File: config.mk
export PLATFORM = ihp-sg13g2
export DESIGN_NAME = switch_matrix_cfg_flat
export DESIGN_NICKNAME = d
export VERILOG_FILES = /design/src/rtl/switch_matrix_cfg_pkg.sv /design/src/rtl/switch_matrix_cfg_if.sv /design/src/rtl/switch_matrix_cfg_mux.sv /design/src/rtl/switch_matrix_cfg.sv /design/src/flat_wrapper.sv
export SDC_FILE = /design/constraint.sdc
export NUM_CORES = 1
export LEC_CHECK = 0
export BUFFER_PORTS_ARGS = -buffer_cell sg13g2_buf_1
export CAP_MARGIN = 15
export CELL_PAD_IN_SITES_DETAIL_PLACEMENT = 0
export CELL_PAD_IN_SITES_GLOBAL_PLACEMENT = 1
export CORE_MARGIN = 25
export CORE_UTILIZATION = 47
export CTS_CLUSTER_DIAMETER = 50
export DETAILED_ROUTE_END_ITERATION = 12
export GPL_TIMING_DRIVEN = 0
export PLACE_DENSITY_LB_ADDON = 0.1
export SYNTH_ARGS = -nofsm -noshare
export SYNTH_HDL_FRONTEND = slang
export SYNTH_HIERARCHICAL = 1
export SYNTH_SLANG_ARGS = --single-unit
File: constraint.sdc
create_clock -name clk -period 3.85 [get_ports clk]
set_clock_uncertainty 0.05 [all_clocks]
set_input_delay 0.1925 -clock clk [delete_from_list [all_inputs] [get_ports clk]]
set_output_delay 0.1925 -clock clk [all_outputs]
set_load 0.005 [all_outputs]
File: src/rtl/switch_matrix_cfg_pkg.sv
// Shared types and constants for the routing switch matrix configuration block.
package switch_matrix_pkg;

    // Error reported by the last rejected write or failed commit.
    typedef enum logic [1:0] {
        ERR_NONE  = 2'd0,
        ERR_RANGE = 2'd1,
        ERR_SELF  = 2'd2,
        ERR_PAIR  = 2'd3
    } err_code_t;

    // Commit sequencer states.
    typedef enum logic [1:0] {
        IDLE     = 2'd0,
        VALIDATE = 2'd1,
        APPLY    = 2'd2
    } state_t;

    // Driver index reserved for "track not driven".
    localparam int UNDRIVEN = 0;

endpackage

File: src/rtl/switch_matrix_cfg_if.sv
// Configuration / status bus between the configuration controller and the matrix.
interface switch_matrix_cfg_if
    import switch_matrix_pkg::*;
#(
    parameter int N_WIRES = 18,
    parameter int SEL_W   = $clog2(N_WIRES + 1)
);
    logic             cfg_valid;
    logic             cfg_ready;
    logic [SEL_W-1:0] cfg_wire_idx;
    logic [SEL_W-1:0] cfg_sel;
    logic             cfg_commit;
    logic             cfg_clear;
    logic             busy;
    logic             err_flag;
    err_code_t        err_code;
    logic [SEL_W-1:0] rb_idx;
    logic [SEL_W-1:0] rb_sel;

    modport master (
        output cfg_valid, cfg_wire_idx, cfg_sel, cfg_commit, cfg_clear, rb_idx,
        input  cfg_ready, busy, err_flag, err_code, rb_sel
    );

    modport slave (
        input  cfg_valid, cfg_wire_idx, cfg_sel, cfg_commit, cfg_clear, rb_idx,
        output cfg_ready, busy, err_flag, err_code, rb_sel
    );
endinterface

File: src/rtl/switch_matrix_cfg_mux.sv
// One routing track: selects its driver from the sampled tracks, or stays tri-stated.
module switch_matrix_mux
    import switch_matrix_pkg::*;
#(
    parameter int N_WIRES = 18,
    parameter int SEL_W   = $clog2(N_WIRES + 1)
) (
    input  logic [SEL_W-1:0]   sel,
    input  logic [N_WIRES-1:0] wire_in,
    output logic               wire_out,
    output logic               wire_oe
);
    // Bit 0 is a constant 0 so index 0 (undriven) naturally yields a quiet output.
    logic [N_WIRES:0] padded;

    // Driver selection is purely combinational from the active index.
    always_comb begin
        padded   = {wire_in, 1'b0};
        wire_oe  = (sel != SEL_W'(UNDRIVEN));
        wire_out = padded[sel];
    end
endmodule

File: src/rtl/switch_matrix_cfg.sv
// Switch matrix with run-time configuration: shadow table written over the bus,
// validated for self/pair loops on commit, then copied to the active table.
module switch_matrix_cfg
    import switch_matrix_pkg::*;
#(
    parameter int N_WIRES = 18,
    parameter int SEL_W   = $clog2(N_WIRES + 1)
) (
    input  logic               clk,
    input  logic               rst,
    switch_matrix_cfg_if.slave bus,
    input  logic [N_WIRES-1:0] wire_in,
    output logic [N_WIRES-1:0] wire_out,
    output logic [N_WIRES-1:0] wire_oe
);
    localparam logic [SEL_W-1:0] N_SEL    = SEL_W'(N_WIRES);
    localparam logic [SEL_W-1:0] SEL_NONE = SEL_W'(UNDRIVEN);

    state_t           state_reg, state_next;
    // Entry 0 is never written and stays 0, which keeps index arithmetic simple.
    logic [SEL_W-1:0] shadow_reg [0:N_WIRES];
    logic [SEL_W-1:0] active_reg [0:N_WIRES];
    logic [SEL_W-1:0] chk_idx_reg;
    err_code_t        err_code_reg;
    logic             err_flag_reg;
    logic [SEL_W-1:0] rb_sel_reg;

    logic             idle;
    logic             range_bad;
    logic             self_bad;
    logic             wr_fire;
    logic [SEL_W-1:0] chk_sel;
    logic             pair_loop;
    logic             chk_last;

    // Write qualification and the per-entry loop check for the validation walk.
    always_comb begin
        range_bad = (bus.cfg_wire_idx == SEL_NONE) || (bus.cfg_wire_idx > N_SEL)
                    || (bus.cfg_sel > N_SEL);
        self_bad  = (bus.cfg_sel == bus.cfg_wire_idx);
        chk_sel   = shadow_reg[chk_idx_reg];
        pair_loop = (chk_sel != SEL_NONE) && (shadow_reg[chk_sel] == chk_idx_reg);
        chk_last  = (chk_idx_reg == N_SEL);
    end

    // Next state and handshake outputs; requests are only honoured in IDLE.
    always_comb begin
        state_next = state_reg;
        idle       = 1'b0;
        unique case (state_reg)
            IDLE: begin
                idle = 1'b1;
                if (bus.cfg_commit) state_next = VALIDATE;
            end
            VALIDATE: begin
                if (pair_loop)     state_next = IDLE;
                else if (chk_last) state_next = APPLY;
            end
            APPLY:   state_next = IDLE;
            default: state_next = IDLE;
        endcase
        wr_fire = bus.cfg_valid && idle;
    end

    // State register.
    always_ff @(posedge clk or posedge rst) begin
        if (rst) state_reg <= IDLE;
        else     state_reg <= state_next;
    end

    // Validation walk index: restarts at track 1 whenever idle.
    always_ff @(posedge clk or posedge rst) begin
        if (rst)                        chk_idx_reg <= SEL_W'(1);
        else if (state_reg == VALIDATE) chk_idx_reg <= chk_idx_reg + SEL_W'(1);
        else                            chk_idx_reg <= SEL_W'(1);
    end

    // Shadow table and error status; a same-cycle write overrides clear for its entry.
    always_ff @(posedge clk or posedge rst) begin
        if (rst) begin
            for (int k = 0; k <= N_WIRES; k++) shadow_reg[k] <= '0;
            err_code_reg <= ERR_NONE;
            err_flag_reg <= 1'b0;
        end else begin
            if (idle && bus.cfg_clear) begin
                for (int k = 0; k <= N_WIRES; k++) shadow_reg[k] <= '0;
            end
            if (wr_fire) begin
                if (range_bad) begin
                    err_code_reg <= ERR_RANGE;
                    err_flag_reg <= 1'b1;
                end else if (self_bad) begin
                    err_code_reg <= ERR_SELF;
                    err_flag_reg <= 1'b1;
                end else begin
                    shadow_reg[bus.cfg_wire_idx] <= bus.cfg_sel;
                    err_code_reg <= ERR_NONE;
                    err_flag_reg <= 1'b0;
                end
            end
            if (state_reg == VALIDATE && pair_loop) begin
                err_code_reg <= ERR_PAIR;
                err_flag_reg <= 1'b1;
            end
            if (state_reg == APPLY) begin
                err_code_reg <= ERR_NONE;
                err_flag_reg <= 1'b0;
            end
        end
    end

    // Active table: whole shadow copied in the single APPLY cycle.
    always_ff @(posedge clk or posedge rst) begin
        if (rst) begin
            for (int k = 0; k <= N_WIRES; k++) active_reg[k] <= '0;
        end else if (state_reg == APPLY) begin
            for (int k = 0; k <= N_WIRES; k++) active_reg[k] <= shadow_reg[k];
        end
    end

    // Registered readback of the active driver; out-of-range indices read as 0.
    always_ff @(posedge clk or posedge rst) begin
        if (rst)                   rb_sel_reg <= '0;
        else if (bus.rb_idx > N_SEL) rb_sel_reg <= '0;
        else                       rb_sel_reg <= active_reg[bus.rb_idx];
    end

    assign bus.cfg_ready = idle;
    assign bus.busy      = !idle;
    assign bus.err_flag  = err_flag_reg;
    assign bus.err_code  = err_code_reg;
    assign bus.rb_sel    = rb_sel_reg;

    // One driver mux per track; track gi maps to bit gi-1.
    for (genvar gi = 1; gi <= N_WIRES; gi++) begin : g_track
        switch_matrix_mux #(
            .N_WIRES (N_WIRES),
            .SEL_W   (SEL_W)
        ) u_mux (
            .sel      (active_reg[gi]),
            .wire_in  (wire_in),
            .wire_out (wire_out[gi-1]),
            .wire_oe  (wire_oe[gi-1])
        );
    end
endmodule

File: src/flat_wrapper.sv
// flat-port wrapper written by rule: the top's interface ports become plain ports
module switch_matrix_cfg_flat import switch_matrix_pkg::*;
#(
    parameter int N_WIRES = 18,
    parameter int SEL_W   = $clog2(N_WIRES + 1)
)
  (clk, rst, wire_in, wire_out, wire_oe, bus_cfg_valid, bus_cfg_wire_idx, bus_cfg_sel, bus_cfg_commit, bus_cfg_clear, bus_rb_idx, bus_cfg_ready, bus_busy, bus_err_flag, bus_err_code, bus_rb_sel);
  switch_matrix_cfg_if #(.N_WIRES(N_WIRES), .SEL_W(SEL_W)) bus_i ();
  input  logic clk;
  input  logic rst;
  input  logic [N_WIRES-1:0] wire_in;
  output logic [N_WIRES-1:0] wire_out;
  output logic [N_WIRES-1:0] wire_oe;
  input wire logic [$bits(bus_i.cfg_valid)-1:0] bus_cfg_valid;
  input wire logic [$bits(bus_i.cfg_wire_idx)-1:0] bus_cfg_wire_idx;
  input wire logic [$bits(bus_i.cfg_sel)-1:0] bus_cfg_sel;
  input wire logic [$bits(bus_i.cfg_commit)-1:0] bus_cfg_commit;
  input wire logic [$bits(bus_i.cfg_clear)-1:0] bus_cfg_clear;
  input wire logic [$bits(bus_i.rb_idx)-1:0] bus_rb_idx;
  output wire logic [$bits(bus_i.cfg_ready)-1:0] bus_cfg_ready;
  output wire logic [$bits(bus_i.busy)-1:0] bus_busy;
  output wire logic [$bits(bus_i.err_flag)-1:0] bus_err_flag;
  output wire logic [$bits(bus_i.err_code)-1:0] bus_err_code;
  output wire logic [$bits(bus_i.rb_sel)-1:0] bus_rb_sel;
  assign bus_i.cfg_valid = bus_cfg_valid;
  assign bus_i.cfg_wire_idx = bus_cfg_wire_idx;
  assign bus_i.cfg_sel = bus_cfg_sel;
  assign bus_i.cfg_commit = bus_cfg_commit;
  assign bus_i.cfg_clear = bus_cfg_clear;
  assign bus_i.rb_idx = bus_rb_idx;
  assign bus_cfg_ready = bus_i.cfg_ready;
  assign bus_busy = bus_i.busy;
  assign bus_err_flag = bus_i.err_flag;
  assign bus_err_code = bus_i.err_code;
  assign bus_rb_sel = bus_i.rb_sel;
  switch_matrix_cfg #(.N_WIRES(N_WIRES), .SEL_W(SEL_W)) u_core (.clk(clk), .rst(rst), .bus(bus_i), .wire_in(wire_in), .wire_out(wire_out), .wire_oe(wire_oe));
endmodule
File: ihp-sg13g2_excerpts/config.mk
# Excerpt of ihp-sg13g2/config.mk
# A value set with ?= is a default, which the design's own settings replace.
export DONT_USE_CELLS += \
sg13g2_lgcp_1 \
sg13g2_sighold \
sg13g2_slgcp_1 \
sg13g2_dfrbp_2
export CORE_MARGIN ?= 17.5
export PLACE_DENSITY ?= 0.65
export MIN_ROUTING_LAYER    ?= Metal2
export MAX_ROUTING_LAYER    ?= Metal5
File: ihp-sg13g2_excerpts/tech.lef
# Excerpt of ihp-sg13g2/lef/sg13g2_tech.lef
LAYER Metal2
  TYPE ROUTING ;
  DIRECTION VERTICAL ;
  PITCH 0.48 ;
  WIDTH 0.20 ;
END Metal2
LAYER Metal3
  TYPE ROUTING ;
  DIRECTION HORIZONTAL ;
  PITCH 0.42 ;
  WIDTH 0.20 ;
END Metal3
LAYER Metal4
  TYPE ROUTING ;
  DIRECTION VERTICAL ;
  PITCH 0.48 ;
  WIDTH 0.20 ;
END Metal4
LAYER Metal5
  TYPE ROUTING ;
  DIRECTION HORIZONTAL ;
  PITCH 0.42 ;
  WIDTH 0.20 ;
END Metal5
# Excerpt of ihp-sg13g2/lef/sg13g2_stdcell.lef
SITE CoreSite
  CLASS CORE ;
  SIZE 0.48 BY 3.78 ;
END CoreSite
File: ihp-sg13g2_excerpts/setRC.tcl
# Excerpt of ihp-sg13g2/setRC.tcl
# Resistance in kohm and capacitance in pF, per um of wire. Final timing uses extracted values instead.
set_layer_rc -layer Metal2 -resistance 2.53519E-03 -capacitance 1.69121E-04
set_layer_rc -layer Metal3 -resistance 1.54329E-03 -capacitance 1.82832E-04
set_layer_rc -layer Metal4 -resistance 6.31424E-04 -capacitance 1.66454E-04
set_layer_rc -layer Metal5 -resistance 6.84051E-04 -capacitance 8.57431E-05
set_wire_rc -signal -resistance 2.07259E-03 -capacitance 1.73072E-04
set_wire_rc -clock -resistance 2.48603E-03 -capacitance 1.44812E-04
File: ihp-sg13g2_excerpts/cells.lib
/* Parts of the Liberty data used for synthesis and timing (excerpt, values as in the source). It
   holds, for a selection of cell families, the type with the most total area after synthesis of the
   first run. Some cells of the worst setup path after layout of the first run are included. Some of
   that path's arcs have their delay table, with only the index points near the path's slews and
   loads. Of an arc's conditions, only those that set its delay on the path are kept. Further tables
   are examples, with their first few index points only. Everything else is left out. */
/* ihp-sg13g2/lib/sg13g2_stdcell_typ_1p20V_25C.lib */
library (sg13g2_stdcell_typ_1p20V_25C) {
  delay_model : table_lookup;
  capacitive_load_unit (1,pf);
  leakage_power_unit : "1pW";
  time_unit : "1ns";
  voltage_unit : "1V";
  nom_temperature : 25;
  nom_voltage : 1.2;
  operating_conditions (sg13g2_stdcell_typ_1p20V_25C) {
    process : 1;
    temperature : 25;
    voltage : 1.2;
  }
  power_lut_template (POWER_7x7ds1) {
    variable_1 : input_transition_time;
    variable_2 : total_output_net_capacitance;
  }
  lu_table_template (TIMING_DELAY_7x7ds1) {
    variable_1 : input_net_transition;
    variable_2 : total_output_net_capacitance;
  }
  power_lut_template (passive_POWER_7x1ds1) {
    variable_1 : input_transition_time;
  }
  cell (sg13g2_a22oi_1) {
    area : 10.8486;
    pin (Y) {
      direction : "output";
      function : "!((A1*A2)+(B1*B2))";
      max_capacitance : 0.3;
      timing () {
        related_pin : "B1";
        timing_sense : negative_unate;
        timing_type : combinational;
        when : "(A1 * !A2)";
        cell_rise (TIMING_DELAY_7x7ds1) {
          index_1 ("0.0186, 0.0966");
          index_2 ("0.001, 0.0234");
          values ( \
            "0.0570122, 0.189285", \
            "0.0875936, 0.225227" \
          );
        }
      }
    }
    pin (A1) {
      direction : "input";
      capacitance : 0.00310361;
    }
    pin (A2) {
      direction : "input";
      capacitance : 0.00309569;
    }
    pin (B1) {
      direction : "input";
      capacitance : 0.00303787;
    }
    pin (B2) {
      direction : "input";
      capacitance : 0.00301539;
    }
  }
  cell (sg13g2_buf_16) {
    area : 45.36;
    cell_leakage_power : 1385.39;
    pin (X) {
      direction : "output";
      function : "A";
      max_capacitance : 4.8;
    }
    pin (A) {
      direction : "input";
      capacitance : 0.0170499;
    }
  }
  cell (sg13g2_buf_4) {
    area : 14.5152;
    pin (X) {
      direction : "output";
      function : "A";
      max_capacitance : 1.2;
      timing () {
        related_pin : "A";
        timing_sense : positive_unate;
        timing_type : combinational;
        cell_fall (TIMING_DELAY_7x7ds1) {
          index_1 ("0.0966, 0.174, 0.3294");
          index_2 ("0.001, 0.0936");
          values ( \
            "0.0998451, 0.165055", \
            "0.124525, 0.191821", \
            "0.159644, 0.231784" \
          );
        }
      }
    }
    pin (A) {
      direction : "input";
      capacitance : 0.00370215;
    }
  }
  cell (sg13g2_dfrbpq_1) {
    area : 48.9888;
    cell_leakage_power : 510.516;
    pin (Q) {
      direction : "output";
      function : "IQ";
      max_capacitance : 0.3;
      timing () {
        related_pin : "CLK";
        timing_sense : non_unate;
        timing_type : rising_edge;
        cell_rise (TIMING_DELAY_7x7ds1) {
          index_1 ("0.0186, 0.0966, 0.174");
          index_2 ("0.001, 0.0234");
          values ( \
            "0.156312, 0.221556", \
            "0.193883, 0.259702", \
            "0.219552, 0.28525" \
          );
        }
      }
    }
    pin (CLK) {
      direction : "input";
      capacitance : 0.00276968;
      internal_power () {
        rise_power (passive_POWER_7x1ds1) {
          index_1 ("0.0186, 0.0966, 0.174");
          values ( \
            "0.0110468, 0.0106605, 0.0106869" \
          );
        }
      }
    }
    pin (D) {
      direction : "input";
      capacitance : 0.00141962;
    }
    pin (RESET_B) {
      direction : "input";
      capacitance : 0.00508666;
    }
    ff (IQ,IQN) {
      clear : "RESET_B'";
      clocked_on : "CLK";
      next_state : "D";
    }
  }
  cell (sg13g2_mux2_1) {
    area : 18.144;
    pin (X) {
      direction : "output";
      function : "(!S*A0)+(S*A1)";
      max_capacitance : 0.3;
      timing () {
        related_pin : "S";
        timing_sense : negative_unate;
        timing_type : combinational;
        when : "(A0 * !A1)";
        cell_fall (TIMING_DELAY_7x7ds1) {
          index_1 ("0.0966, 0.174, 0.3294");
          index_2 ("0.001, 0.0234");
          values ( \
            "0.171992, 0.237997", \
            "0.193266, 0.259153", \
            "0.223782, 0.289763" \
          );
        }
      }
    }
    pin (A0) {
      direction : "input";
      capacitance : 0.00278055;
    }
    pin (A1) {
      direction : "input";
      capacitance : 0.00288461;
    }
    pin (S) {
      direction : "input";
      capacitance : 0.00505031;
    }
  }
  cell (sg13g2_mux4_1) {
    area : 38.1024;
    cell_leakage_power : 464.975;
    pin (X) {
      direction : "output";
      function : "(A0*(!S0*!S1))+(A1*(S0*!S1))+(A2*(!S0*S1))+(A3*(S0*S1))";
      max_capacitance : 0.3;
      internal_power () {
        related_pin : "S1";
        rise_power (POWER_7x7ds1) {
          index_1 ("0.0186, 0.0966, 0.174");
          index_2 ("0.001, 0.0234");
          values ( \
            "0.00743647, 0.00773567", \
            "0.00772987, 0.00809227", \
            "0.00800182, 0.00827592" \
          );
        }
      }
    }
    pin (A0) {
      direction : "input";
      capacitance : 0.0027824;
    }
    pin (A1) {
      direction : "input";
      capacitance : 0.00275974;
    }
    pin (A2) {
      direction : "input";
      capacitance : 0.00278105;
    }
    pin (A3) {
      direction : "input";
      capacitance : 0.00284281;
    }
    pin (S0) {
      direction : "input";
      capacitance : 0.00824878;
    }
    pin (S1) {
      direction : "input";
      capacitance : 0.00501805;
    }
  }
  cell (sg13g2_nand4_1) {
    area : 10.8864;
    pin (Y) {
      direction : "output";
      function : "!(A*B*C*D)";
      max_capacitance : 0.3;
      timing () {
        related_pin : "C";
        timing_sense : negative_unate;
        timing_type : combinational;
        cell_fall (TIMING_DELAY_7x7ds1) {
          index_1 ("0.0186, 0.0966, 0.174, 0.3294");
          index_2 ("0.001, 0.0234");
          values ( \
            "0.0791897, 0.257114", \
            "0.10484, 0.287102", \
            "0.122763, 0.31317", \
            "0.149237, 0.359991" \
          );
        }
      }
    }
    pin (A) {
      direction : "input";
      capacitance : 0.00287103;
    }
    pin (B) {
      direction : "input";
      capacitance : 0.00301034;
    }
    pin (C) {
      direction : "input";
      capacitance : 0.00302907;
    }
    pin (D) {
      direction : "input";
      capacitance : 0.00299934;
    }
  }
  cell (sg13g2_nor2b_2) {
    area : 12.7008;
    pin (Y) {
      direction : "output";
      function : "!(A+!B_N)";
      max_capacitance : 0.6;
      timing () {
        related_pin : "A";
        timing_sense : negative_unate;
        timing_type : combinational;
        cell_fall (TIMING_DELAY_7x7ds1) {
          index_1 ("0.174, 0.3294, 0.6408");
          index_2 ("0.001, 0.0468");
          values ( \
            "0.0494213, 0.157155", \
            "0.06187, 0.209249", \
            "0.0779327, 0.285803" \
          );
        }
      }
    }
    pin (A) {
      direction : "input";
      capacitance : 0.00567165;
    }
    pin (B_N) {
      direction : "input";
      capacitance : 0.00268047;
    }
  }
  cell (sg13g2_o21ai_1) {
    area : 9.072;
    cell_leakage_power : 126.64;
    pin (Y) {
      direction : "output";
      function : "!((A1+A2)*B1)";
      max_capacitance : 0.3;
      timing () {
        related_pin : "A2";
        timing_sense : negative_unate;
        timing_type : combinational;
        cell_rise (TIMING_DELAY_7x7ds1) {
          index_1 ("0.0186, 0.0966");
          index_2 ("0.001, 0.0234");
          values ( \
            "0.0584838, 0.216364", \
            "0.0878974, 0.251992" \
          );
        }
      }
    }
    pin (A1) {
      direction : "input";
      capacitance : 0.00337155;
    }
    pin (A2) {
      direction : "input";
      capacitance : 0.0033406;
    }
    pin (B1) {
      direction : "input";
      capacitance : 0.00320963;
    }
  }
}
# Word-level counts from Yosys, hierarchy flattened
# Index checks and enable logic that the tools add are counted.
# W data, S select, Z words.
# word_totals
inputBits	38
out_inout_bits	46
word_cells	181
reg_bits	205
# op_classes
bitwise_logic	4
reduce_logical	31
n_mux	69
n_addsub	1
magnitude_cmp	26
eq_ne	7
# op_table
operator	n
$mux W95	4
$lt A5 B6 Y1 const B	18
$bwmux W95	1
$reduce_bool A5 Y1	19
$bmux W1 S5	18
$bmux W5 S5	3
$mux W5	9
$demux W5 S5	1
$ge A6 B6 Y1 const B	4
$mux W1	24
$not A5 Y6	4
$mux W2	8
$gt A5 B5 Y1 const B	3
$eq A5 B5 Y1	2
$lt A6 B1 Y1 const B	1
$add A5 B1 Y5 const B	1
$eq A5 B5 Y1 const B	1
$logic_and A1 B1 Y1	5
$logic_not A5 Y1	1
$pmux W2 S2	1
$ne A3 B1 Y1 const B	1
$reduce_bool A3 Y1	1
$eq A2 B1 Y1 const B	1
$eq A2 B2 Y1 const B	1
5 further kinds	6

# Logic depth before layout (Yosys ltp)
# Gate-level depths: netlist of the first run.
# depth
depth_word	13
mapped_depth	18
ltp_nobuf	11

# Cells and area by module
# Netlist of the first run, hierarchy kept.
# by_module_without_submodules
mod	area_per_inst_um2	seq_area_each_um2	cells_per_inst	n_inst
switch_matrix_cfg	19896.2	10042.7	941	1
switch_matrix_mux	362.8	0.0	25	18

# Least setup slack after synthesis of the first run
# OpenSTA, ideal clock, no wires.
# synth_timing
kind	flip-flop to flip-flop
start	register u_core.chk_idx_reg[0]
end	register u_core.state_reg[0]
period_less_slack_ps	2202
arrival_ps	2033
path_stages_with_launch	16
setup_ps	119
required_ps	3681
path_buffers	5
path_slack_ps	1648
path_cell_list	dfrbpq_1 -> buf_8 -> buf_16 -> mux2_2 -> mux4_1 -> a221oi_1 -> and2_1 -> buf_8 -> buf_16 -> mux2_1 -> mux4_1 -> mux2_1 -> nor4_2 -> nand4_1 -> buf_4 -> a21o_1
# synth_between
elab_chain_len	12
elab_cells_between_ends	16
classes_between	eq/ne (3); mux (8); bitwise (2); reduce/logical (3)
# synth_lines
item	line_no	rtl
start: declaration	switch_matrix_cfg.sv:23	logic [SEL_W-1:0] chk_idx_reg;
start signal: assignment	switch_matrix_cfg.sv:74	else if (state_reg == VALIDATE) chk_idx_reg <= chk_idx_reg + SEL_W'(1);
$not A5 Y6 (implied by the code)	switch_matrix_cfg.sv:41	chk_sel = shadow_reg[chk_idx_reg];
$bmux W5 S5	switch_matrix_cfg.sv:41	
$mux W5 (implied by the code) (2 in series)	switch_matrix_cfg.sv:41	
$not A5 Y6 (implied by the code)	switch_matrix_cfg.sv:42	pair_loop = (chk_sel != SEL_NONE) && (shadow_reg[chk_sel] == chk_idx_reg);
$bmux W5 S5	switch_matrix_cfg.sv:42	
$mux W5 (implied by the code) (2 in series)	switch_matrix_cfg.sv:42	
$eq A5 B5 Y1	switch_matrix_cfg.sv:42	
$logic_and A1 B1 Y1	switch_matrix_cfg.sv:42	
$mux W2 / $ne A3 B1 Y1 (equally long branches)	--	
$pmux W2 S2 / $reduce_and A2 Y1 (equally long branches)	--	
end signal: assignment	switch_matrix_cfg.sv:68	else state_reg <= state_next;
end: declaration	switch_matrix_cfg.sv:19	state_t state_reg, state_next;
# Several ways; a longest one is shown, not always the timed one. The select of a mux whose other input is x is not followed.
# A chain may end at the register's enable or synchronous reset.

# Final worst setup path of the first run
# layout_timing
start	register u_core.chk_idx_reg[0]
end	register u_core.err_code_reg[0] (netlist: u_core/bus.err_code[0])
# layout_between
elab_chain_len	13
elab_cells_between_ends	15
classes_between	eq/ne (1); mux (8); bitwise (2); reduce/logical (4)
# layout_lines
item	line_no	rtl
$not A5 Y6 (implied by the code)	switch_matrix_cfg.sv:41	
$bmux W5 S5	switch_matrix_cfg.sv:41	
$mux W5 (implied by the code) (2 in series)	switch_matrix_cfg.sv:41	
$not A5 Y6 (implied by the code)	switch_matrix_cfg.sv:42	
$bmux W5 S5	switch_matrix_cfg.sv:42	
$mux W5 (implied by the code) (2 in series)	switch_matrix_cfg.sv:42	
$eq A5 B5 Y1	switch_matrix_cfg.sv:42	
$logic_and A1 B1 Y1 *	switch_matrix_cfg.sv:42	
$logic_and A1 B1 Y1 *	switch_matrix_cfg.sv:101	if (state_reg == VALIDATE && pair_loop) begin
$mux W2	switch_matrix_cfg.sv:101	
$mux W2	switch_matrix_cfg.sv:105	if (state_reg == APPLY) begin
end signal: assignment	switch_matrix_cfg.sv:97	err_code_reg <= ERR_NONE;
end signal: assignment	switch_matrix_cfg.sv:102	err_code_reg <= ERR_PAIR;
end signal: assignment	switch_matrix_cfg.sv:106	err_code_reg <= ERR_NONE;
end: declaration	switch_matrix_cfg.sv:24	err_code_t err_code_reg;
# Every way passes the cells marked *; elsewhere a longest branch is shown, timed or not. The select of a mux whose other input is x is not followed.

# Cells and area after synthesis of the first run, for the excerpt's cell types
# synth_cell_usage
lib_cell	n	total_area_um2
dfrbpq_1	205	10042.7
mux4_1	109	4153.2
mux2_1	154	2794.2
o21ai_1	158	1433.4
buf_16	23	1043.3
a22oi_1	31	336.3
nand4_1	28	304.8
buf_4	5	72.6
nor2b_2	1	12.7
types not in the excerpt (33)	677	6234.3
total	1391	26427.4

# Slew, load and delay along the final worst setup path of the first run
# With extracted wires. A load is pins plus wire; the timer also models wire resistance, so a delay can differ from the table's value at that load.
# layout_launch
kind	flip-flop to flip-flop
launch_clock_arrival_ns	0.2951
# layout_arcs
lib_cell	pins	edge_in_out	wire_delay_in_ns	in_slew_ns	load_cap_pF	cell_delay_ns
dfrbpq_1	CLK to Q	rise to rise	0.0000	0.0239	0.0090	0.1822
buf_8	A to X	rise to rise	0.0000	0.0463	0.0242	0.0783
buf_16	A to X	rise to rise	0.0003	0.0262	0.0256	0.0645
buf_1	A to X	rise to rise	0.0001	0.0206	0.0705	0.2472
buf_8	A to X	rise to rise	0.0008	0.2905	0.0249	0.1551
buf_1	A to X	rise to rise	0.0002	0.0380	0.0976	0.3284
nor2b_2	A to Y	rise to fall	0.0006	0.3996	0.0275	0.1584
nand3_1	A to Y	fall to rise	0.0001	0.1241	0.0070	0.0776
nand4_1	C to Y	rise to fall	0.0001	0.0596	0.0159	0.2126
buf_2	A to X	fall to fall	0.0005	0.2129	0.0229	0.1610
nand3_1	B to Y	fall to rise	0.0001	0.0522	0.0036	0.0496
buf_2	A to X	rise to rise	0.0000	0.0460	0.0533	0.1476
buf_8	A to X	rise to rise	0.0026	0.1154	0.0262	0.1096
buf_1	A to X	rise to rise	0.0001	0.0303	0.0711	0.2512
mux2_1	S to X	rise to fall	0.0049	0.2934	0.0035	0.2239
a22oi_1	B1 to Y	fall to rise	0.0000	0.0380	0.0196	0.1755
nor3_1	C to Y	rise to fall	0.0006	0.2047	0.0036	0.0744
nand2b_1	A_N to Y	fall to fall	0.0000	0.0526	0.0085	0.1088
nor4_2	A to Y	fall to rise	0.0001	0.0716	0.0045	0.1497
nand4_1	C to Y	rise to fall	0.0000	0.1015	0.0157	0.2256
buf_4	A to X	fall to fall	0.0005	0.2018	0.0246	0.1480
o21ai_1	A2 to Y	fall to rise	0.0005	0.0393	0.0042	0.0894
# layout_path_end
arrival_ns	3.7261
required_ns	3.9560
path_slack_ns	0.2299

==> out/metrics.cfg, run 1 <==
[outcome]
status = complete, no violations

[route]
drtPass1Iterations = 5
ant_nets = 0
vias = 12490
drt_iter0_markers = 974
avgRoutedWirePerCell_um = 43.31
drc_errors = 0
viasPerCell = 7.359
routed_wl_mm = 73.49

[floorplanning]
die_w_um = 287.1
start_util_pct = 47.65
die_h_um = 287.1
die_area_um2 = 82440
boundaryPins = 84
row_count = 62
coreArea_um2 = 55460
tap_cells = 0

[global_routing]
antenna_found_initial = 0
grt-ovfl-total = 0
grt_usage_pct = 11.50
grt_pass1_wl_mm = 103.6
grt_max_degree = 9
grt_pass1_vias = 12290

[worst_setup_path]
cp.arrival_ns = 3.73
end_kind = flop
crit_required_ns = 3.96
worstRegToRegCells = 21
r2r_end = u_core/bus.err_code[0]
critPathMaxStageDelay_ns = 0.33
crit_slowest_cell = buf_1
endpoint = u_core/bus.err_code[0]
start_kind = flop
path_max_fanout = 8
critPathKind = reg -> reg
r2r_start = u_core/chk_idx_reg[0]
ff2ff_setup_slack_ns = 0.23
crit_start = u_core/chk_idx_reg[0]
path_cells = buf_8 > buf_16 > buf_1 > buf_8 > buf_1 > nor2b_2 > nand3_1 > nand4_1 > buf_2 > nand3_1 > buf_2 > buf_8 > buf_1 > mux2_1 > a22oi_1 > nor3_1 > nand2b_1 > nor4_2 > nand4_1 > buf_4 > o21ai_1

[synth]
synth_compound_area_share_pct = 9.079
synth_comb_area_leader = multiplexers
yosys-top-cells-area = dfrbpq_1 (38%), mux4_1 (16%), mux2_1 (11%)
synthXorXnorAreaFrac_pct = 0.6042
yosysWarnings = 22
synth_area_per_cell_um2 = 19.00
synth_top_flop_cell = dfrbpq_1
yosys.area_share.simple_pct = 16.66
syn_nets = 1429
synthCells = 1391
synth_top_cell_area_share_pct = 38.00
ys_seq_area_share_pct = 38.00
ys_types = 42
synth_largest_area_cell = dfrbpq_1
synthMuxAreaShare_pct = 27.12
synth_seq_cells = 205
syn-cell-area_um2 = 26430

[clock_tree]
cts.sinks = 205
clk_pin_slew_ns = 0.02
cts_max_level = 3
clock-root-buffer = buf_8
cts_buffers = 41
ctsHoldBuffers = 0
clkLatencyLatePin_ns = 0.30
cts_buffer_depth = 3
cts_tree = built

[sta]
finalSetupTns_ns = 0
fin_crit_sh_pct = 94.03
slew_violations = 0
slew_headroom_pct = 82.11
rsz0062_at_grt = false
finalSetupViolations = 0
worst_pin_slew_ns = 0.4487
period_minus_slack_ns = 3.620
hold_violations = 0
setup_slack_ns = 0.2299
drv_fanout = 0
max_freq_ghz = 0.2762

[place]
dpl_worst_slack_ns = 0.1034
gp_congestion = 0.5290
port_buffers = 76
dpl.hpwl_mm = 59.73

[power_and_ir_drop]
leakage_nw = 1778
powerDensity_nw_per_um2 = 226.5
ir_drop_mv = 4.122

[layout]
area_growth_syn_to_layout_pct = 14.38
multi_input_area_um2 = 14130
drive_above_1_share_pct = 9.487
fill_cells = 3019
fin_nets = 1719
antennaDiodeCount = 0
layout.area.seq_um2 = 10040

[hold_path]
min_path_type = in -> reg

[run]
drv_cap = 0

## final cells by class
type | instances | area share, %
Clock buffer | 50 | 6.423
Multi-Input combinational cell | 1026 | 46.75
Clock inverter | 9 | 0.2041
Sequential cell | 205 | 33.22
Inverter | 36 | 0.6843
Buffer | 124 | 6.783
Timing Repair Buffer | 247 | 5.936
## power by group
part / internal [mW] / switching (mW)
combinational: 0.812 / 0.674
sequential: 2.97 / 0.0453
clock: 1.61 / 0.731
total: 5.40 / 1.45
## worst min-delay path by stage
stage                          start                     to  slack (ns)  cells past startpoint
3_3_place_gp   u_core/shadow_reg[94]  u_core/shadow_reg[94]        0.25                      1
6_report              bus_cfg_commit    u_core/state_reg[0]        0.07                      3
2_1_floorplan  u_core/shadow_reg[93]  u_core/shadow_reg[93]        0.22                      1
3_5_place_dp   u_core/shadow_reg[94]  u_core/shadow_reg[94]        0.26                      1
5_1_grt               bus_cfg_commit    u_core/state_reg[0]        0.05                      3
4_1_cts               bus_cfg_commit    u_core/state_reg[0]        0.05                      3
## layout by cell type (no fill, tap or decap), types with 27 or more instances in the layout
master / instances
a21oi_1: 27
a22oi_1: 31
buf_1: 307
buf_16: 58
buf_8: 27
dfrbpq_1: 205
inv_1: 36
mux2_1: 154
mux4_1: 109
nand2_1: 141
nand2b_1: 87
nand3_1: 58
nand4_1: 28
nor2_1: 52
o21ai_1: 158
or2_1: 41
## cells in the mapped netlist, types with 2 or more instances
| library cell | instances |
|---|---|
| a22oi_1 | 31 |
| nand3_1 | 58 |
| nand2b_1 | 87 |
| buf_1 | 61 |
| nand4_1 | 28 |
| nor2_2 | 2 |
| a21oi_1 | 27 |
| or4_1 | 2 |
| and3_1 | 8 |
| a21o_1 | 4 |
| nor2_1 | 52 |
| inv_1 | 33 |
| inv_2 | 2 |
| buf_4 | 5 |
| and4_1 | 3 |
| buf_8 | 12 |
| a221oi_1 | 5 |
| and2_1 | 13 |
| mux4_1 | 109 |
| nor2b_1 | 10 |
| buf_2 | 23 |
| a21oi_2 | 18 |
| nor4_2 | 2 |
| nor3_1 | 25 |
| o21ai_1 | 158 |
| or2_1 | 41 |
| xnor2_1 | 8 |
| buf_16 | 23 |
| dfrbpq_1 | 205 |
| mux2_1 | 154 |
| nand2_1 | 141 |
| xor2_1 | 3 |
| mux2_2 | 11 |
| nand3b_1 | 19 |
## per-layer routing
metal	share of wire [%]	vias to the layer above	wire length (um)	track usage, %
Metal4	7.1	6	5190	1.447
Metal1	-	5958	-	-
Metal5	0.024	-	18	0
Metal3	46	521	33570	18.68
Metal2	47	6004	34710	26.81
## logic make-up after synthesis
group | after synthesis
xor+xnor | 11
simple gates | 498
flops | 205
buf+inv | 160
mux | 274
compound gates | 243
## timing repair
| action | 4_1_cts | 5_1_grt |
|---|---|---|
| setup endpoints to repair | 0 | 5 |
| gates resized for setup | 0 | 1 |
| setup buffers | 0 | 0 |
| hold endpoints to repair | 0 | 0 |
## metrics by stage
step           util [%]  hold slack [ns]  total power, mW  cells  cell area [um^2]
2_1_floorplan         -           0.2247            4.109   1391             26430
3_3_place_gp      48.65           0.2536            4.406   1467             26980
3_5_place_dp      50.89           0.2634            4.501   1638             28220
4_1_cts           54.50          0.04534            6.827   1697             30230
5_1_grt           54.51          0.04747            7.001   1697             30230
6_report          54.51          0.06673            6.848   1697             30230
## worst max-delay path, delay by kind of cell, from the launching register on
family                 cells  cell delay, ns
AO/OA/AOI/OAI              2            0.27
buffers and inverters     10            1.70
flip-flops                 1            0.18
multiplexers               1            0.22
AND/OR/NAND/NOR            8            1.06
Note: power is estimated with default switching activity, not from simulation.
==> run 2, diff against run 1 <==
ABC_AREA = 1   (was not set)
CORE_UTILIZATION = 44   (was 47)
==> run 2 against run 1 <==
  * Total power rose by 19%
  * Sequential power rose by 2%
  * Fmax rose by 1.6%
  * Final area rose by 11%
  * Largest power group unchanged
==> out/metrics.cfg, run 2 <==
[global_routing]
grt_pass1_wl_mm = 134.9  ; +30%
grt_most_used_layer = Metal2
grt-ovfl-total = 0  ; unchanged
gr-usage-metal3_pct = 19.71  ; +1.0 points
grt_max_degree = 9  ; unchanged
metal2_usage_pct = 30.97  ; +4.2 points
grtUsagemetal4_pct = 1.391  ; -0.056 points
grt_usage_pct = 12.70  ; +1.2 points
grt_pass1_vias = 17040  ; +39%
antenna_found_initial = 1  ; +1

[route]
vias = 17870  ; +43%
avgRoutedWirePerCell_um = 34.49  ; -20%
drtPass1Iterations = 5  ; unchanged
viasPerCell = 6.589  ; -10%
drt_iter0_markers = 1371  ; +41%
ant_nets = 0  ; unchanged
drc_errors = 0  ; unchanged
routed_wl_mm = 93.54  ; +27%

[sta]
finalSetupTns_ns = 0  ; unchanged
hold_violations = 0  ; unchanged
slew_violations = 0  ; unchanged
finalSetupViolations = 0  ; unchanged
slew_headroom_pct = 83.31  ; +1.2 points
drv_fanout = 0  ; unchanged
worst_pin_slew_ns = 0.4184  ; -0.03031 ns
max_freq_ghz = 0.2807  ; +1.6%
fin_crit_sh_pct = 92.54  ; -1.5 points
rsz0062_at_grt = false
period_minus_slack_ns = 3.563  ; -0.05714 ns

[power_and_ir_drop]
switchingPower_mw = 2.446  ; +69%
powerDensity_nw_per_um2 = 242.3  ; +7.0%
ir_drop_mv = 5.600  ; +36%
pwr-share-clk_pct = 27.7  ; -6.5 points
p_total_mw = 8.124  ; +19%
internal_power_mw = 5.675  ; +5.2%
swShare_pct = 30.11  ; +8.9 points
leakage_nw = 2212  ; +24%
power_frac_seq_pct = 38.0  ; -6.1 points
p_comb_share_pct = 34.3  ; +13 points

[clock_tree]
cts.sinks = 205  ; unchanged
cts_tree = built
clock-root-buffer = buf_8
cts_max_level = 3  ; unchanged
clkLatencyLatePin_ns = 0.30  ; about the same
ctsHoldBuffers = 0  ; unchanged
cts_buffer_depth = 3  ; unchanged
clk_pin_slew_ns = 0.02  ; about the same
cts_buffers = 40  ; -2.4%

[layout]
antennaDiodeCount = 0  ; unchanged
area_growth_syn_to_layout_pct = 13.61
fin_nets = 2736  ; +59%
final_cell_mix = nand2_1 (421), nand3_1 (408), buf_1 (347)
final_common_cell = nand2_1
drive_above_1_share_pct = 10.32  ; +0.84 points

[floorplanning]
die_h_um = 309.0  ; +7.6%
die_w_um = 309.0  ; +7.6%
coreArea_um2 = 66380  ; +20%
die_area_um2 = 95460  ; +16%
tap_cells = 0  ; unchanged
start_util_pct = 44.46  ; -3.2 points
row_count = 68  ; +9.7%
boundaryPins = 84  ; unchanged

[worst_setup_path]
cp.arrival_ns = 3.69  ; -0.04 ns
path_delay_family = buffers and inverters
critPathBufInv = 16  ; +6
path_max_fanout = 8  ; unchanged
critPathMaxStageDelay_ns = 0.26  ; -0.07 ns
crit_required_ns = 3.97  ; about the same
crit_slowest_cell = dfrbpq_1
r2r_start = u_core/chk_idx_reg[0]
start_kind = flop
worstRegToRegCells = 31  ; +48%
crit_start = u_core/chk_idx_reg[0]
ff2ff_setup_slack_ns = 0.29  ; +0.06 ns
critPathKind = reg -> reg
end_kind = flop
r2r_end = u_core/bus.err_code[0]
cp_common_cell = buf_2

[synth]
yosysMostFrequentCell = nand2_1
syn-cell-area_um2 = 29510  ; +12%
syn_nets = 2407  ; +68%
yosysWarnings = 22  ; unchanged
synth_common_cells = nand2_1 (421), nand3_1 (408), inv_1 (305)
synth_largest_area_cell = dfrbpq_1
ys_types = 34  ; -19%
synth_top_cell_area_share_pct = 34.03  ; -4.0 points
synth_seq_cells = 205  ; unchanged
yosys-top-cells-area = dfrbpq_1 (34%), nand3_1 (13%), nand2_1 (10%)
synthCells = 2369  ; +70%
synth_area_per_cell_um2 = 12.46  ; -34%
ys_seq_area_share_pct = 34.03  ; -4.0 points
synth_top_flop_cell = dfrbpq_1

[place]
dpl.hpwl_mm = 77.61  ; +30%
gp_congestion = 0.5249  ; -0.78%
port_buffers = 79  ; +3.9%

[hold_path]
holdPathStages = 3  ; unchanged
min-delay-start = bus_cfg_commit
min_path_type = in -> reg
min_to = u_core/state_reg[0]

[outcome]
status = complete, no violations

[run]
drv_cap = 0  ; unchanged

## run 2: metrics by stage
stage	cell area, um^2	util (%)	std cells	hold slack [ns]	setup WS [ns]
2_1_floorplan	29510	-	2369	0.2223	1.636
3_3_place_gp	30080	45.32	2448	0.2337	0.7929
3_5_place_dp	31590	47.59	2655	0.2377	-0.2960
4_1_cts	33520	50.49	2712	0.01243	0.04963
5_1_grt	33530	50.51	2712	0.02631	0.02787
6_report	33530	50.51	2712	0.02792	0.2871
## run 2: cell families after synthesis
kind of cell,after synthesis,synth area share [%]
multiplexers,27,1.660
AO/OA/AOI/OAI,410,13.30
AND/OR/NAND/NOR,1271,37.00
buffers and inverters,454,13.91
XOR/XNOR,2,0.09838
flip-flops,205,34.03
## run 2: timing repair
action	4_1_cts	5_1_grt
endpoints found under the setup margin	5	5
resized for setup	3	5
setup buffers	1	0
## run 2: worst reg2reg max path: cells and delay by family (launching register included)
family	cells	stage delay, ns
buf+inv	16	2.01
flops	1	0.26
compound gates	5	0.42
simple gates	10	0.69
## run 2: worst max path at each step
stage,endpoint,slack (ns),depth (start not counted)
4_1_cts,u_core/bus.err_code[0],0.05,31
3_3_place_gp,u_core/active_reg[16],0.79,2
2_1_floorplan,u_core/active_reg[0],1.64,1
3_5_place_dp,u_core/bus.err_code[0],-0.30,30
6_report,u_core/bus.err_code[0],0.29,31
5_1_grt,u_core/bus.err_code[0],0.03,31
## run 2: power by group through the flow
stage / registers [mW] / clock network [mW] / logic [mW]
6_report: 3.09 / 2.25 / 2.78
5_1_grt: 3.10 / 2.34 / 3.01
4_1_cts: 3.09 / 2.26 / 2.73
3_5_place_dp: 3.11 / 0 / 2.72
3_3_place_gp: 3.14 / 0 / 2.51
2_1_floorplan: 3.10 / 0 / 1.87
## run 2: final cells by class
cell class                      instances  area [um^2]
Inverter                              331         1956
Multi-Input combinational cell       1710        15360
Timing Repair Buffer                  287         2105
Sequential cell                       205        10040
Fill cell                            4106        32850
Clock inverter                         10        63.50
Clock buffer                           46         1847
Buffer                                123         2150
## run 2: routing by layer
layer | part of all wire, % | wire (um) | vias up
Metal3 | 44 | 40830 | 864
Metal4 | 8.8 | 8219 | 10
Metal1 | - | - | 8582
Metal2 | 48 | 44470 | 8414
Metal5 | 0.028 | 26 | -
==> run 3, diff against run 2 <==
CTS_BUF_LIST = sg13g2_buf_2 sg13g2_buf_4 sg13g2_buf_8   (was not set)
==> run 3 against run 2 <==
  * Final area fell by 2.4%
  * Final cell count did not move
  * Global-route usage barely moved
  * Critical path type unchanged
  * Critical endpoint unchanged
  * Largest power group unchanged
  * Highest routed layer unchanged
==> out/metrics.cfg, run 3 (same netlist as run 2, synthesis figures left out) <==
[sta]
rsz0062_at_grt = false
fin_crit_sh_pct = 92.89  ; +0.34 points
finalSetupViolations = 0  ; unchanged
slew_headroom_pct = 85.21  ; +1.9 points
slew_violations = 0  ; unchanged
max_freq_ghz = 0.2796  ; -0.37%
hold_violations = 0  ; unchanged
period_minus_slack_ns = 3.576  ; +0.01324 ns
hold_ws_ns = 0.03611  ; +0.008191 ns
worst_pin_slew_ns = 0.3708  ; -0.04760 ns
drv_fanout = 0  ; unchanged

[floorplanning]
die_w_um = 309.0  ; unchanged
row_count = 68  ; unchanged
coreArea_um2 = 66380  ; unchanged
die_h_um = 309.0  ; unchanged
die_area_um2 = 95460  ; unchanged
boundaryPins = 84  ; unchanged
tap_cells = 0  ; unchanged
start_util_pct = 44.46  ; unchanged

[route]
vias = 17790  ; -0.43%
avgRoutedWirePerCell_um = 34.42  ; -0.22%
wl_metal2_mm = 43.99  ; -1.1%
top_layer = Metal5
drc_errors = 0  ; unchanged
wl_metal3_mm = 40.64  ; -0.45%
drtPass1Iterations = 5  ; unchanged
routed_wl_mm = 93.34  ; -0.22%
drt_iter0_markers = 1387  ; +1.2%
ant_nets = 0  ; unchanged
viasPerCell = 6.561  ; -0.43%
metal4_length_mm = 8.641  ; +5.1%

[place]
gp_congestion = 0.5249  ; unchanged
port_buffers = 79  ; unchanged
dpl.hpwl_mm = 77.61  ; unchanged

[worst_setup_path]
crit_required_ns = 3.96  ; about the same
crit_slowest_cell = dfrbpq_1
path_max_fanout = 8  ; unchanged
r2r_end = u_core/bus.err_code[0]
critPathMaxStageDelay_ns = 0.26  ; about the same
cp.arrival_ns = 3.69  ; about the same
start_kind = flop
ff2ff_setup_slack_ns = 0.27  ; about the same
critPathKind = reg -> reg
worstRegToRegCells = 31  ; unchanged
r2r_start = u_core/chk_idx_reg[0]
end_kind = flop
cp_common_cell = buf_2

[hold_path]
min_to = u_core/state_reg[0]
holdPathStages = 3  ; unchanged
min-delay-start = bus_cfg_commit
min_path_type = in -> reg

[power_and_ir_drop]
internal_power_mw = 4.974  ; -12%
power_frac_seq_pct = 42.2  ; +4.2 points
leakage_nw = 2234  ; +0.97%
swShare_pct = 31.97  ; +1.9 points
ir_drop_mv = 6.960  ; +24%
powerDensity_nw_per_um2 = 223.5  ; -7.8%
p_comb_share_pct = 38.1  ; +3.8 points
pwr-share-clk_pct = 19.7  ; -8.0 points
switchingPower_mw = 2.338  ; -4.4%
p_total_mw = 7.315  ; -10%

[global_routing]
grt_pass1_wl_mm = 134.6  ; -0.20%
antenna_found_initial = 1  ; unchanged
grt_max_degree = 9  ; unchanged
grt_usage_pct = 12.69  ; about the same
grt-ovfl-total = 0  ; unchanged
grt_pass1_vias = 17040  ; -0.023%

[layout]
final_cell_mix = nand2_1 (421), nand3_1 (408), buf_1 (347)
fin_nets = 2736  ; unchanged
multi_input_area_um2 = 15360  ; unchanged
drive_above_1_share_pct = 10.32  ; unchanged
fill_cells = 4180  ; +1.8%
final_common_cell = nand2_1
final_util_pct = 49.30  ; -1.2 points
antennaDiodeCount = 0  ; unchanged
area_growth_syn_to_layout_pct = 10.90
layout.area.seq_um2 = 10040  ; unchanged

[clock_tree]
cts_max_level = 3  ; unchanged
clock-root-buffer = buf_8
cts.sinks = 205  ; unchanged
clk_pin_slew_ns = 0.03  ; about the same
cts_buffers = 40  ; unchanged
clkLatencyLatePin_ns = 0.29  ; about the same
cts_buffer_depth = 3  ; unchanged
cts_tree = built

[run]
drv_cap = 0  ; unchanged

[outcome]
status = complete, no violations

[run 3: cell types whose count changed in the layout (fill, tap and decap cells not counted)]
cell,before,now
buf_8,29,61
buf_16,59,24
inv_4,20,23
[run 3: power groups by stage]
stage	sequential [mW]	combinational, mW	clock, mW
CTS	3.09	2.73	1.45
global placement	3.14	2.51	0
floorplan	3.10	1.87	0
finish	3.08	2.79	1.44
global route	3.09	3.01	1.53
detailed placement	3.11	2.72	0
[run 3: worst max-delay path by stage]
stage | startpoint | to | depth (start not counted)
after floorplan | rst | u_core/active_reg[0] | 1
after global placement | rst | u_core/active_reg[16] | 2
after detailed placement | u_core/chk_idx_reg[0] | u_core/bus.err_code[0] | 30
after CTS | u_core/chk_idx_reg[0] | u_core/bus.err_code[0] | 31
after global routing | u_core/chk_idx_reg[0] | u_core/bus.err_code[0] | 31
final | u_core/chk_idx_reg[0] | u_core/bus.err_code[0] | 31
[run 3: per-layer routing]
layer   vias to the layer above  global-route usage [%]
Metal5                        -                       0
Metal4                        6                   1.535
Metal3                      853                   19.56
Metal2                     8349                   30.98
Metal1                     8585                       -
[run 3: layout make-up]
cell class	count	share of cell area [%]
clock buffers	43	3.099
plain buffers	123	6.570
flip-flops and latches	205	30.69
clock inverters	13	0.2938
inverters	331	5.977
repair buffers	287	6.431
multi-input cells	1710	46.94
[run 3: worst max-delay path, delay by kind of cell (launching register included)]
kind	cells	cell delay (ns)
simple gates	10	0.69
buf+inv	16	2.03
flops	1	0.26
compound gates	5	0.42
[run 3: repair_timing]
item	in CTS	in global routing
endpoints found under the setup margin	5	5
gates resized for setup	3	5
hold buffers	0	0
setup buffers	1	0
[run 3: stage by stage]
stage,std cells,TNS [ns],worst slack [ns],cell area (um^2)
floorplan,2369,0,1.636,29510
global placement,2448,0,0.7929,30080
detailed placement,2655,-0.9546,-0.2960,31590
CTS,2712,0,0.05440,32720
global route,2712,0,0.05783,32730
finish,2712,0,0.2738,32730
